--- src/rtl/zynet_axil_cfg_slave.sv ---
// AXI4-Lite configuration/result register file between the PS and the zyNet core.
// Optional feature: define AXIL_SLVERR_EN to answer illegal accesses with SLVERR.
module zynet_axil_cfg_slave #(
    parameter int unsigned DATA_WIDTH = 16,
    parameter int unsigned NUM_OUT    = 10,
    parameter int unsigned ADDR_WIDTH = 32
) (
    input  logic                          s_axi_aclk,
    input  logic                          s_axi_areset,
    input  logic [ADDR_WIDTH-1:0]         s_axi_awaddr,
    input  logic                          s_axi_awvalid,
    output logic                          s_axi_awready,
    input  logic [31:0]                   s_axi_wdata,
    input  logic                          s_axi_wvalid,
    output logic                          s_axi_wready,
    output logic [1:0]                    s_axi_bresp,
    output logic                          s_axi_bvalid,
    input  logic                          s_axi_bready,
    input  logic [ADDR_WIDTH-1:0]         s_axi_araddr,
    input  logic                          s_axi_arvalid,
    output logic                          s_axi_arready,
    output logic [31:0]                   s_axi_rdata,
    output logic [1:0]                    s_axi_rresp,
    output logic                          s_axi_rvalid,
    input  logic                          s_axi_rready,
    output logic [31:0]                   cfg_layer,
    output logic [31:0]                   cfg_neuron,
    output logic                          weight_valid,
    output logic [DATA_WIDTH-1:0]         weight_data,
    output logic                          bias_valid,
    output logic [DATA_WIDTH-1:0]         bias_data,
    output logic                          soft_reset,
    input  logic [DATA_WIDTH-1:0]         net_out_data,
    input  logic                          net_out_valid,
    input  logic [NUM_OUT*DATA_WIDTH-1:0] neuron_out,
    output logic                          intr
);

    localparam int unsigned PTR_W = (NUM_OUT > 1) ? $clog2(NUM_OUT) : 1;

    localparam logic [1:0] RESP_OKAY   = 2'b00;
    localparam logic [1:0] RESP_SLVERR = 2'b10;

    localparam logic [2:0] REG_WEIGHT  = 3'd0;
    localparam logic [2:0] REG_BIAS    = 3'd1;
    localparam logic [2:0] REG_RESULT  = 3'd2;
    localparam logic [2:0] REG_LAYER   = 3'd3;
    localparam logic [2:0] REG_NEURON  = 3'd4;
    localparam logic [2:0] REG_NOUT    = 3'd5;
    localparam logic [2:0] REG_STATUS  = 3'd6;
    localparam logic [2:0] REG_SOFTRST = 3'd7;

    typedef enum logic [1:0] {W_IDLE, W_ACK, W_RESP} w_state_t;
    typedef enum logic [1:0] {R_IDLE, R_ACK, R_DATA} r_state_t;

    w_state_t w_state, w_state_nx;
    r_state_t r_state, r_state_nx;

    logic [2:0]            w_addr_q;
    logic [31:0]           w_data_q;
    logic [2:0]            r_addr_q;
    logic [DATA_WIDTH-1:0] result;
    logic [PTR_W-1:0]      ptr;
    logic [DATA_WIDTH-1:0] nout_arr [NUM_OUT];

    logic wr_weight, wr_bias, wr_layer, wr_neuron, wr_soft, wr_ptr_clr, wr_err;
    logic rd_result, rd_nout, rd_err;
    logic [31:0] rd_mux;

    // Only addr[4:2] is decoded; remaining address bits are intentionally ignored.
    logic unused_addr_bits;
    assign unused_addr_bits = ^{s_axi_awaddr[ADDR_WIDTH-1:5], s_axi_awaddr[1:0],
                                s_axi_araddr[ADDR_WIDTH-1:5], s_axi_araddr[1:0]};

    always_comb begin
        for (int i = 0; i < int'(NUM_OUT); i++) begin
            nout_arr[i] = neuron_out[i*DATA_WIDTH +: DATA_WIDTH];
        end
    end

    // FSM state registers
    always_ff @(posedge s_axi_aclk) begin
        if (s_axi_areset) begin
            w_state <= W_IDLE;
            r_state <= R_IDLE;
        end else begin
            w_state <= w_state_nx;
            r_state <= r_state_nx;
        end
    end

    // Write FSM next state: a write is taken only when address and data are both offered
    always_comb begin
        w_state_nx = w_state;
        case (w_state)
            W_IDLE: if (s_axi_awvalid && s_axi_wvalid) w_state_nx = W_ACK;
            W_ACK:  w_state_nx = W_RESP;
            W_RESP: if (s_axi_bready) w_state_nx = W_IDLE;
            default: w_state_nx = W_IDLE;
        endcase
    end

    // Read FSM next state
    always_comb begin
        r_state_nx = r_state;
        case (r_state)
            R_IDLE: if (s_axi_arvalid) r_state_nx = R_ACK;
            R_ACK:  r_state_nx = R_DATA;
            R_DATA: if (s_axi_rready) r_state_nx = R_IDLE;
            default: r_state_nx = R_IDLE;
        endcase
    end

    // Write decode, active during the single W_ACK cycle
    always_comb begin
        wr_weight  = 1'b0;
        wr_bias    = 1'b0;
        wr_layer   = 1'b0;
        wr_neuron  = 1'b0;
        wr_soft    = 1'b0;
        wr_ptr_clr = 1'b0;
        wr_err     = 1'b0;
        if (w_state == W_ACK) begin
            case (w_addr_q)
                REG_WEIGHT:  wr_weight = 1'b1;
                REG_BIAS:    wr_bias   = 1'b1;
                REG_LAYER:   wr_layer  = 1'b1;
                REG_NEURON:  wr_neuron = 1'b1;
                REG_SOFTRST: wr_soft   = 1'b1;
                REG_NOUT: begin
`ifdef AXIL_SLVERR_EN
                    wr_err = 1'b1;
`else
                    wr_ptr_clr = 1'b1;
`endif
                end
                REG_RESULT, REG_STATUS: begin
`ifdef AXIL_SLVERR_EN
                    wr_err = 1'b1;
`endif
                end
                default: wr_err = 1'b0;
            endcase
        end
    end

    // Read mux; side-effect flags fire only on the accept cycle
    always_comb begin
        rd_mux    = 32'd0;
        rd_result = 1'b0;
        rd_nout   = 1'b0;
        rd_err    = 1'b0;
        case (r_addr_q)
            REG_RESULT: begin
                rd_mux    = 32'(result);
                rd_result = (r_state == R_ACK);
            end
            REG_LAYER:   rd_mux = cfg_layer;
            REG_NEURON:  rd_mux = cfg_neuron;
            REG_NOUT: begin
                rd_mux  = 32'(nout_arr[ptr]);
                rd_nout = (r_state == R_ACK);
            end
            REG_STATUS:  rd_mux = {29'd0, (w_state != W_IDLE), soft_reset, intr};
            REG_SOFTRST: rd_mux = {31'd0, soft_reset};
            REG_WEIGHT, REG_BIAS: begin
`ifdef AXIL_SLVERR_EN
                rd_err = 1'b1;
`endif
            end
            default: rd_mux = 32'd0;
        endcase
    end

    // AXI handshake, response and capture registers
    always_ff @(posedge s_axi_aclk) begin
        if (s_axi_areset) begin
            s_axi_awready <= 1'b0;
            s_axi_wready  <= 1'b0;
            s_axi_bvalid  <= 1'b0;
            s_axi_bresp   <= RESP_OKAY;
            s_axi_arready <= 1'b0;
            s_axi_rvalid  <= 1'b0;
            s_axi_rresp   <= RESP_OKAY;
            s_axi_rdata   <= 32'd0;
            w_addr_q      <= 3'd0;
            w_data_q      <= 32'd0;
            r_addr_q      <= 3'd0;
        end else begin
            s_axi_awready <= (w_state_nx == W_ACK);
            s_axi_wready  <= (w_state_nx == W_ACK);
            s_axi_bvalid  <= (w_state_nx == W_RESP);
            s_axi_arready <= (r_state_nx == R_ACK);
            s_axi_rvalid  <= (r_state_nx == R_DATA);
            if (w_state == W_IDLE && s_axi_awvalid && s_axi_wvalid) begin
                w_addr_q <= s_axi_awaddr[4:2];
                w_data_q <= s_axi_wdata;
            end
            if (w_state == W_ACK) begin
                s_axi_bresp <= wr_err ? RESP_SLVERR : RESP_OKAY;
            end
            if (r_state == R_IDLE && s_axi_arvalid) begin
                r_addr_q <= s_axi_araddr[4:2];
            end
            if (r_state == R_ACK) begin
                s_axi_rdata <= rd_err ? 32'd0 : rd_mux;
                s_axi_rresp <= rd_err ? RESP_SLVERR : RESP_OKAY;
            end
        end
    end

    // Core-facing config registers, strobes and result/interrupt state
    always_ff @(posedge s_axi_aclk) begin
        if (s_axi_areset) begin
            cfg_layer    <= 32'd0;
            cfg_neuron   <= 32'd0;
            weight_valid <= 1'b0;
            weight_data  <= '0;
            bias_valid   <= 1'b0;
            bias_data    <= '0;
            soft_reset   <= 1'b1;
            intr         <= 1'b0;
            result       <= '0;
            ptr          <= '0;
        end else begin
            weight_valid <= wr_weight;
            bias_valid   <= wr_bias;
            if (wr_weight) weight_data <= w_data_q[DATA_WIDTH-1:0];
            if (wr_bias)   bias_data   <= w_data_q[DATA_WIDTH-1:0];
            if (wr_layer)  cfg_layer   <= w_data_q;
            if (wr_neuron) cfg_neuron  <= w_data_q;
            if (wr_soft)   soft_reset  <= w_data_q[0];
            if (soft_reset) begin
                intr   <= 1'b0;
                result <= '0;
                ptr    <= '0;
            end else begin
                // A new result arriving with the clearing read keeps intr set
                if (net_out_valid) begin
                    result <= net_out_data;
                    intr   <= 1'b1;
                end else if (rd_result) begin
                    intr <= 1'b0;
                end
                if (wr_ptr_clr) begin
                    ptr <= '0;
                end else if (rd_nout) begin
                    ptr <= (ptr == PTR_W'(NUM_OUT - 1)) ? '0 : ptr + PTR_W'(1);
                end
            end
        end
    end

endmodule
--- config.mk ---
export PLATFORM = asap7
export DESIGN_NAME = zynet_axil_cfg_slave
export DESIGN_NICKNAME = d
export VERILOG_FILES = /design/src/rtl/zynet_axil_cfg_slave.sv
export SDC_FILE = /design/constraint.sdc
export NUM_CORES = 1
export LEC_CHECK = 0
export BUFFER_PORTS_ARGS = -buffer_cell BUFx2_ASAP7_75t_R
export CAP_MARGIN = 20
export CORE_UTILIZATION = 47
export CORNER = BC
export CTS_CLUSTER_DIAMETER = 30
export DETAILED_ROUTE_END_ITERATION = 6
export HOLD_SLACK_MARGIN = 15.0
export PLACE_DENSITY = 0.8
export SETUP_SLACK_MARGIN = 30.0
export SLEW_MARGIN = 15
export SYNTH_ARGS = -nofsm -noshare
export SYNTH_HDL_FRONTEND = slang
export SYNTH_SLANG_ARGS = --single-unit
export TNS_END_PERCENT = 10
--- constraint.sdc ---
# times in ps, capacitances in fF
create_clock -name s_axi_aclk -period 190 [get_ports s_axi_aclk]
set_input_delay 57 -clock s_axi_aclk [delete_from_list [all_inputs] [get_ports s_axi_aclk]]
set_output_delay 57 -clock s_axi_aclk [all_outputs]
set_load 2 [all_outputs]
--- asap7_excerpts/config.mk ---
# Some lines of asap7/config.mk
# A value set with ?= is a default, which the design's own settings replace.
export DONT_USE_CELLS          = *x1p*_ASAP7* *xp*_ASAP7*
export DONT_USE_CELLS          += SDF* ICG*
export MIN_ROUTING_LAYER       ?= M2
export MIN_CLK_ROUTING_LAYER   ?= M4
export MAX_ROUTING_LAYER       ?= M7
--- asap7_excerpts/tech.lef ---
# Some lines of asap7/lef/asap7_tech_1x_201209.lef
LAYER M1
  TYPE ROUTING ;
  DIRECTION VERTICAL ;
  PITCH 0.036 ;
  WIDTH 0.018 ;
END M1
LAYER M2
  TYPE ROUTING ;
  DIRECTION HORIZONTAL ;
  WIDTH 0.018 ;
  PITCH 0.045 0.036 ;
END M2
LAYER M3
  TYPE ROUTING ;
  DIRECTION VERTICAL ;
  PITCH 0.036 ;
  WIDTH 0.018 ;
END M3
LAYER M4
  TYPE ROUTING ;
  DIRECTION HORIZONTAL ;
  PITCH 0.048 ;
  WIDTH 0.024 ;
END M4
LAYER M5
  TYPE ROUTING ;
  DIRECTION VERTICAL ;
  PITCH 0.048 ;
  WIDTH 0.024 ;
END M5
LAYER M6
  TYPE ROUTING ;
  DIRECTION HORIZONTAL ;
  PITCH 0.064 ;
  WIDTH 0.032 ;
END M6
LAYER M7
  TYPE ROUTING ;
  DIRECTION VERTICAL ;
  PITCH 0.064 ;
  WIDTH 0.032 ;
  TYPE ROUTING ;
  DIRECTION VERTICAL ;
END M7
# Some lines of asap7/lef/asap7sc7p5t_28_R_1x_220121a.lef
SITE asap7sc7p5t
  CLASS CORE ;
  SIZE 0.054 BY 0.270 ;
END asap7sc7p5t
--- asap7_excerpts/setRC.tcl ---
# Some lines of asap7/setRC.tcl
# Resistance in kohm and capacitance in fF, per um of wire. Final timing uses extracted values instead.
set_layer_rc -layer M2 -resistance 4.62311E-02 -capacitance 1.84542E-01
set_layer_rc -layer M3 -resistance 3.63251E-02 -capacitance 1.53955E-01
set_layer_rc -layer M4 -resistance 2.03083E-02 -capacitance 1.89434E-01
set_layer_rc -layer M5 -resistance 1.93005E-02 -capacitance 1.71593E-01
set_layer_rc -layer M6 -resistance 1.18619E-02 -capacitance 1.76146E-01
set_layer_rc -layer M7 -resistance 1.25311E-02 -capacitance 1.47030E-01
set_wire_rc -signal -resistance 3.23151E-02 -capacitance 1.73323E-01
set_wire_rc -clock -resistance 5.13971E-02 -capacitance 1.44549E-01
--- asap7_excerpts/cells.lib ---
/* Excerpt of the cell library that the flow read, with its values unchanged. It holds, for a
   selection of cell families, the type with the most instances after synthesis of the first run. It
   also covers part of the worst setup path after layout of the first run. Delay tables are given
   for some arcs of that path, cut to the rows and columns near its slews and loads. Further tables
   are examples, with their first few index points only. Units and nominal conditions, the same in
   each file, are given once. Other cells, attributes and tables are omitted. */
/* asap7/lib/NLDM/asap7sc7p5t_INVBUF_RVT_FF_nldm_220122.lib.gz */
library (asap7sc7p5t_INVBUF_RVT_FF_nldm_211120) {
  delay_model : table_lookup;
  capacitive_load_unit (1,ff);
  leakage_power_unit : "1pW";
  time_unit : "1ps";
  voltage_unit : "1V";
  nom_temperature : 0;
  nom_voltage : 0.77;
  operating_conditions (PVT_0P77V_0C) {
    process : 1;
    temperature : 0;
    voltage : 0.77;
  }
  lu_table_template (delay_template_7x7_x1) {
    variable_1 : input_net_transition;
    variable_2 : total_output_net_capacitance;
  }
  cell (BUFx6f_ASAP7_75t_R) {
    area : 0.1458;
    pin (Y) {
      direction : output;
      function : "A";
      timing () {
        related_pin : "A";
        timing_sense : positive_unate;
        timing_type : combinational;
        cell_rise (delay_template_7x7_x1) {
          index_1 ("5, 10");
          index_2 ("2.88, 5.76, 11.52");
          values ( \
            "11.1796, 12.8783, 15.8158", \
            "12.7552, 14.4453, 17.3573" \
          );
        }
      }
    }
    pin (A) {
      direction : input;
      capacitance : 1.33316;
    }
  }
  cell (INVx1_ASAP7_75t_R) {
    area : 0.04374;
    leakage_power () {
      value : 32.6162;
    }
    pin (Y) {
      direction : output;
      function : "!A";
    }
    pin (A) {
      direction : input;
      capacitance : 0.683716;
    }
  }
  cell (INVx3_ASAP7_75t_R) {
    area : 0.0729;
    pin (Y) {
      direction : output;
      function : "!A";
      timing () {
        related_pin : "A";
        timing_sense : negative_unate;
        timing_type : combinational;
        cell_rise (delay_template_7x7_x1) {
          index_1 ("20, 40");
          index_2 ("1.44, 2.88");
          values ( \
            "7.22276, 9.47072", \
            "9.57215, 12.661" \
          );
        }
      }
    }
    pin (A) {
      direction : input;
      capacitance : 1.95945;
    }
  }
}
/* asap7/lib/NLDM/asap7sc7p5t_OA_RVT_FF_nldm_211120.lib.gz */
library (asap7sc7p5t_OA_RVT_FF_nldm_211120) {
  power_lut_template (power_template_7x7_x1) {
    variable_1 : input_transition_time;
    variable_2 : total_output_net_capacitance;
  }
  cell (OA211x2_ASAP7_75t_R) {
    area : 0.11664;
    leakage_power () {
      value : 109.87;
    }
    pin (Y) {
      direction : output;
      function : "(A1 * B * C) + (A2 * B * C)";
      internal_power () {
        related_pin : "C";
        when : "(!A1 * A2 * B)";
        rise_power (power_template_7x7_x1) {
          index_1 ("5, 10, 20");
          index_2 ("1.44, 2.88");
          values ( \
            "0.241871, 0.248194", \
            "0.239628, 0.245737", \
            "0.236844, 0.242005" \
          );
        }
      }
    }
    pin (A1) {
      direction : input;
      capacitance : 0.541166;
    }
    pin (A2) {
      direction : input;
      capacitance : 0.570419;
    }
    pin (B) {
      direction : input;
      capacitance : 0.437017;
    }
    pin (C) {
      direction : input;
      capacitance : 0.447261;
    }
  }
}
/* asap7/lib/NLDM/asap7sc7p5t_SIMPLE_RVT_FF_nldm_211120.lib.gz */
library (asap7sc7p5t_SIMPLE_RVT_FF_nldm_250407) {
  cell (NAND2x1_ASAP7_75t_R) {
    area : 0.08748;
    cell_leakage_power : 73.0228;
    leakage_power () {
      value : 73.0228;
    }
    pin (Y) {
      direction : output;
      function : "(!A) + (!B)";
    }
    pin (A) {
      direction : input;
      capacitance : 1.07898;
    }
    pin (B) {
      direction : input;
      capacitance : 1.08055;
    }
  }
}
/* asap7/lib/NLDM/asap7sc7p5t_SEQ_RVT_FF_nldm_220123.lib */
library (asap7sc7p5t_SEQ_RVT_FF_nldm_220123) {
  lu_table_template (delay_template_7x7) {
    variable_1 : input_net_transition;
    variable_2 : total_output_net_capacitance;
  }
  cell (DFFHQNx2_ASAP7_75t_R) {
    area : 0.30618;
    pin (QN) {
      direction : output;
      function : "IQN";
      timing () {
        related_pin : "CLK";
        timing_sense : non_unate;
        timing_type : rising_edge;
        cell_fall (delay_template_7x7) {
          index_1 ("5, 10, 20");
          index_2 ("2.88, 5.76");
          values ( \
            "43.9944, 50.5164", \
            "45.5373, 52.0612", \
            "48.2708, 54.794" \
          );
        }
      }
    }
    pin (CLK) {
      direction : input;
      capacitance : 0.521959;
    }
    pin (D) {
      direction : input;
      capacitance : 0.621553;
    }
    ff (IQN,IQNN) {
      clocked_on : "CLK";
      next_state : "!D";
    }
  }
}
* Cells and area after synthesis of the first run, for the excerpt's cell types
** Instances and area
- INVx1 :: number 204, area 8.923 um2
- OA211x2 :: number 196, area 22.861 um2
- NAND2x1 :: number 195, area 17.059 um2
- BUFx6f :: number 9, area 1.312 um2
- INVx3 :: number 2, area 0.146 um2
- types not in the excerpt (33) :: number 611, area 99.027 um2
- total :: number 1217, area 149.328 um2

* Cell delays on the worst setup path of the routed design of the first run
Extracted parasitics: loads include the wires, and delays are computed at the effective capacitance, not at the whole load.
** Launch
- Kind :: flip-flop to output port
- Launch clock arrival :: 64.4 ps
** Arcs
- DFFHQNx2 :: timing arc CLK -> QN, transitions rise -> fall, wire delay to the input 0.0 ps, input transition 15.6 ps, load 3.24 fF, arc delay 47.7 ps, output arrival 112.1 ps
- INVx3 :: timing arc A -> Y, transitions fall -> rise, wire delay to the input 0.6 ps, input transition 22.4 ps, load 1.98 fF, arc delay 8.3 ps, output arrival 121.0 ps
- BUFx6f :: timing arc A -> Y, transitions rise -> rise, wire delay to the input 0.1 ps, input transition 9.9 ps, load 2.54 fF, arc delay 12.4 ps, output arrival 133.6 ps
- BUFx6f :: timing arc A -> Y, transitions rise -> rise, wire delay to the input 0.3 ps, input transition 6.0 ps, load 2.90 fF, arc delay 11.3 ps, output arrival 145.2 ps
** End of the path
- Data arrival time :: 145.8 ps
- Required time :: 133.0 ps
- Slack :: -12.8 ps

==> results_dict.tcl, run 1 <==
set metrics [dict create \
    ys.flop_type "DFFHQNx1" \
    antenna_cells 0 \
    min_from "net_out_valid" \
    cp-end-kind "primary output" \
    vias 13190 \
    totalWireLength_mm 4.405 \
    hold_viol_final 0 \
    cts.clk_slew.worst_paths_ps 16 \
    ys_warn_count 1 \
    dp.cells 1666 \
    antenna_left 0 \
    critPathArrivalTime_ps 146 \
    hp-class "in -> reg" \
    htreeDepth 4 \
    timing_worst_setup_path_type "reg -> out" \
    cp_max_fo 2 \
    synth_cell_types 38 \
    initial_core_util_pct 47.89 \
    nNetsFinal 1952 \
    syn-cell-area_um2 149.3 \
    final_cell_mix "BUFx2, BUFx3, INVx1" \
    power_per_cell_area_nw_per_um2 17810 \
    grt_remaining_overflow 0 \
    grt_pass1_wl_mm 6.402 \
    synthArstFlopShare_pct 0 \
    cts_made_buffers 17 \
    dieArea_um2 393.0 \
    worstSkewPairLatency_ps 65 \
    drive_gt1_share_pct 57.78 \
    wl_per_cell_um 2.428 \
    worst-r2r-setup-slack_ps -3 \
    peakVddDrop_v 0.007821 \
    fillCellCount 1462 \
    avgSynthCellArea_um2 0.1227 \
    setup_ws_ps -12.83 \
    portBuffers 358 \
    grtUsageTotal_pct 12.98 \
    finalSetupViolations 24 \
    avgViaCountPerCell 7.270 \
    p_switching_w 0.001003 \
    max_freq_mhz 4930 \
    p_leak_nw 151.1 \
    dr.pass1.iters 6 \
    fin_area_um2 202.8 \
    holdPathEnd "intr" \
    maxSlewViolCount 0 \
    p_int_w 0.002607 \
    worstRegToRegCells 7 \
    cts.sinks 194 \
    crit-reg2reg-launch "ptr[0]" \
    core_um2 311.8 \
    violations "negative setup slack" \
    drc 0 \
    period_needed_ps 202.8 \
    rsz0062_at_grt "true" \
    netlist_instances 1217 \
    switching_share_pct 27.79 \
    die_x_um 19.82 \
    drtIter0Drc 370 \
    whs_ps 20.04 \
    maxSlewHeadroom_pct 73.70 \
    maxCapViolations 0 \
    rows 65 \
    p_clk_share_pct 36.8 \
    reg2reg_to "s_axi_rdata[10]" \
    utilization_pct 65.03 \
    area_growth_pct 35.78 \
    layout_commonest_cell "BUFx2" \
    final_cells 1814 \
    grt_pass1_vias 11750 \
    routabilityCongestion 0.6248 \
    status "finished with violations" \
    pin_count 421 \
    finalCritPeriodShare_pct 106.8 \
    min_path_cells 3 \
    yosysSeqAreaShare_pct 37.88 \
    fp.dieH_um 19.82 \
    place_area_um2 178.0 \
    cp.required_ps 133 \
    root_buffer "BUFx4" \
    grt_max_degree 69 \
    fin_skew_ps 4.743 \
    tightest_slew_ps 84.17 \
    hpwl_mm 3.308 \
    power_frac_seq_pct 46.3 \
    cts_tree "done" \
    start_kind "register" \
    share_comb_of_total_power_pct 16.9 \
    ys_ff_latch 194 \
    clk_path_buf_depth 2 \
]
==> layout make-up <==
cell class	count	area (um2)	area share [%]
sequential	194	56.66	27.94
multi-input combinational	708	79.85	39.38
clock inverter	11	1.764	0.8701
tie	4	0.1750	0.08629
timing repair buffer	535	46.70	23.03
inverter	212	9.667	4.767
clock buffer	20	4.155	2.049
tap	130	3.791	1.870
==> cell usage after synthesis, types with 3 or more instances <==
cell | number | share of area [%]
AND2x2 | 41 | 2.4
AND3x1 | 6 | 0.35
AND4x1 | 3 | 0.21
AO21x1 | 59 | 3.5
AO33x2 | 10 | 0.98
AOI211x1 | 17 | 2.0
AOI21x1 | 48 | 3.7
BUFx2 | 78 | 3.8
BUFx3 | 13 | 0.76
BUFx6f | 9 | 0.88
DFFHQNx1 | 194 | 38
INVx1 | 204 | 6.0
INVx2 | 3 | 0.12
INVx4 | 3 | 0.18
NAND2x1 | 195 | 11
NOR2x1 | 6 | 0.35
OA211x2 | 196 | 15
OA21x2 | 5 | 0.34
OA221x2 | 5 | 0.78
OA22x2 | 24 | 2.3
OAI21x1 | 11 | 0.86
OR2x2 | 17 | 1.0
OR3x1 | 31 | 1.8
OR4x1 | 19 | 1.3
==> worst max-delay path, stage by stage, from the launching register on <==
cell and delay, ps:
DFFHQNx2 48, INVx3 8, BUFx6f 12, BUFx6f 11
==> what timing repair did <==
item                       4_1_cts  5_1_grt
resized for setup              263       25
pin swaps                      260      144
cloned                           0        3
hold buffers                    56        0
setup endpoints to repair      304      309
hold endpoints to repair        56        0
setup buffers                   34       24
==> cells by family after synthesis <==
family                    after synthesis  synth area share [%]
AOI/OAI and AO/OA                     380                 30.37
xor gates and xnor gates                1                0.1074
buffers and inverters                 314                 11.97
DFF                                   194                 37.88
other                                   1               0.02929
and+or+nand+nor                       327                 19.63
==> worst max-delay path by stage <==
stage	slack, ps	end	start
finish	-13	s_axi_rvalid	r_state[1]
global route	-18	s_axi_rvalid	r_state[1]
CTS	-13	s_axi_rvalid	r_state[1]
detailed placement	-0.3	s_axi_rdata[15]	r_addr_q[1]
global placement	1	s_axi_rdata[6]	ptr[0]
floorplan	4	cfg_layer[3]	w_state[1]
==> routing by layer <==
| layer | wire (um) | track usage [%] | share of wire (%) | up-vias |
|---|---|---|---|---|
| M2 | 1532 | 29.53 | 35 | 6882 |
| M5 | 154 | 2.958 | 3.5 | 2 |
| M6 | 1 | 0 | 0.023 | 0 |
| M1 | - | - | - | 5011 |
| M4 | 680 | 5.785 | 15 | 177 |
| M7 | 0 | 0 | 0 | - |
| M3 | 2036 | 25.15 | 46 | 1116 |
==> metrics by stage <==
| step | setup WS, ps | power [W] | setup TNS [ps] |
|---|---|---|---|
| after global placement | 1.176 | 0.002228 | 0 |
| after CTS | -13.03 | 0.003602 | -104.0 |
| final | -12.83 | 0.003611 | -51.11 |
| after global routing | -18.37 | 0.003679 | -423.0 |
| after floorplan | 4.486 | 0.002049 | 0 |
| after detailed placement | -0.3426 | 0.002232 | -0.3426 |
==> power by group through the flow <==
stage               clock [W]  combinational [W]  sequential, W
global placement            0           0.000516        0.00171
global route          0.00137           0.000634        0.00168
detailed placement          0           0.000520        0.00171
CTS                   0.00133           0.000599        0.00167
finish                0.00133           0.000611        0.00167
floorplan                   0           0.000346        0.00170
==> registers in the layout, indices dropped and copies added (netlist names), 4 cells and up <==
| name | cells |
|---|---|
| result | 16 |
| ptr | 4 |
| weight_data | 16 |
| cfg_layer | 32 |
| bias_data | 16 |
| w_data_q | 32 |
| cfg_neuron | 32 |
| s_axi_rdata | 32 |
Power figures use the tool's default switching activity.
==> inputs of run 2 (changes only) <==
==> constraint.sdc (replaced) <==
# times in ps, capacitances in fF
create_clock -name s_axi_aclk -period 190 [get_ports s_axi_aclk]
set_input_delay 9.5 -clock s_axi_aclk [delete_from_list [all_inputs] [get_ports s_axi_aclk]]
set_output_delay 9.5 -clock s_axi_aclk [all_outputs]
set_load 2 [all_outputs]
==> results_dict.tcl, run 2 (synthesis results as in run 1) <==
set metrics [dict create \
    status "finished with violations" \
    violations "negative setup slack" \
    drtIter0Drc 465 \
    maxSlewViolCount 0 \
    grt_remaining_overflow 0 \
    hp-class "in -> reg" \
    cp_max_fo 14 \
    fp.dieH_um 19.82 \
    initial_core_util_pct 47.89 \
    setup_ws_ps -5.870 \
    drive_gt1_share_pct 67.39 \
    final_cell_mix "BUFx2, INVx1, OA211x2" \
    grt_pass1_wl_mm 7.451 \
    nNetsFinal 2533 \
    antenna_left 0 \
    timing_worst_setup_path_type "reg -> reg" \
    cts.sinks 194 \
    drc 0 \
    maxCapViolations 0 \
    critPathArrivalTime_ps 248 \
    finalCritPeriodShare_pct 103.1 \
    pin_count 421 \
    cts_tree "done" \
    clk_path_buf_depth 2 \
    totalWireLength_mm 6.244 \
    final_cells 2396 \
    grt_max_degree 79 \
    root_buffer "BUFx4" \
    slowest_delay_ps 46 \
    vias 17390 \
    grt_pass1_vias 13670 \
    finalSetupViolations 3 \
    cts.clk_slew.worst_paths_ps 19 \
    cp.required_ps 242 \
    p_leak_nw 168.5 \
    power_per_cell_area_nw_per_um2 16310 \
    core_um2 311.8 \
    grtUsageTotal_pct 15.19 \
    peakVddDrop_v 0.007637 \
    critPathMostFrequentCell "BUFx6f" \
    period_needed_ps 195.9 \
    avgViaCountPerCell 7.260 \
    fin_skew_ps 6.206 \
    die_x_um 19.82 \
    rsz0062_at_grt "true" \
    wl_per_cell_um 2.606 \
    cts_made_buffers 17 \
    dr.pass1.iters 4 \
    maxSlewHeadroom_pct 68.60 \
    slowest_stage "DFFHQNx2" \
    hold_viol_final 0 \
    crit_chain "BUFx6f -> BUFx6f -> AND2x2 -> AO21x1 -> AOI211x1 -> OR4x1 -> AOI21x1" \
    place_area_um2 177.2 \
    antenna_cells 0 \
    area_growth_pct 62.07 \
    fin_area_um2 242.0 \
    htreeDepth 4 \
    layout_commonest_cell "BUFx2" \
    whs_ps 15.40 \
    start_kind "register" \
    routabilityCongestion 0.6271 \
    cp-end-kind "register" \
    dp.cells 1659 \
    max_freq_mhz 5105 \
    dieArea_um2 393.0 \
    portBuffers 358 \
    hpwl_mm 3.285 \
    worstSkewPairLatency_ps 66 \
    tightest_slew_ps 100.5 \
    rows 65 \
]
[run 2: path summary, 6_finish.rpt]
kind | to | cells past startpoint | slack, ps | startpoint
worst min-delay path | s_axi_rdata[10] | 7 | 15 | neuron_out[138]
worst max register to register | s_axi_rdata[4] | 7 | -6 | ptr[0]
worst max-delay path | s_axi_rdata[4] | 7 | -6 | ptr[0]
worst min register to register | s_axi_rdata[22] | 2 | 46 | s_axi_rdata[22]
[run 2: stage by stage]
step	util [%]	setup WS, ps	total power, W	TNS, ps
floorplan	-	4.486	0.002048	0
global placement	56.82	0.06412	0.002229	0
detailed placement	56.82	-2.168	0.002233	-3.601
CTS	67.91	6.680	0.003689	0
global route	77.62	-7.321	0.004011	-56.90
finish	77.62	-5.870	0.003948	-12.36
[run 2: report_power, final]
| group | switching [W] | leakage (nW) | total, W | internal, W |
|---|---|---|---|---|
| Sequential | 0.0000597 | 32.0 | 0.00167 | 0.00161 |
| Combinational | 0.000396 | 131 | 0.000922 | 0.000526 |
| Clock | 0.000663 | 5.21 | 0.00135 | 0.000692 |
| Total | 0.00112 | 168 | 0.00395 | 0.00283 |
[run 2: layout make-up]
cell class                      instances  area [um2]
Clock buffer                           20       4.272
Clock inverter                         12       1.954
Fill cell                            1130       69.78
Inverter                              212       9.608
Multi-Input combinational cell        709       78.60
Sequential cell                       194       56.66
Tap cell                              130       3.791
Tie cell                                4      0.1750
Timing Repair Buffer                 1115       86.96
[run 2: worst max-delay path: cells and delay by family, from the launching register on]
family	cells	cell delay, ps
flops	1	46
simple gates	2	50
buf+inv	2	42
compound gates	3	42
[run 2: metal layers]
layer	wire length (um)	track usage (%)	vias up
M1	-	-	6175
M2	1860	31.81	8749
M3	3001	31.87	2041
M4	1012	6.378	409
M5	351	3.671	14
M6	5	0	6
M7	11	0	-
[run 2: repair_timing]
item                                    4_1_cts  5_1_grt
setup buffers                                 9       10
gates cloned                                  9        4
endpoints found under the setup margin      171      175
hold buffers                                344      329
pin swaps                                    18      142
gates resized for setup                      34      100
hold endpoints to repair                     94       25
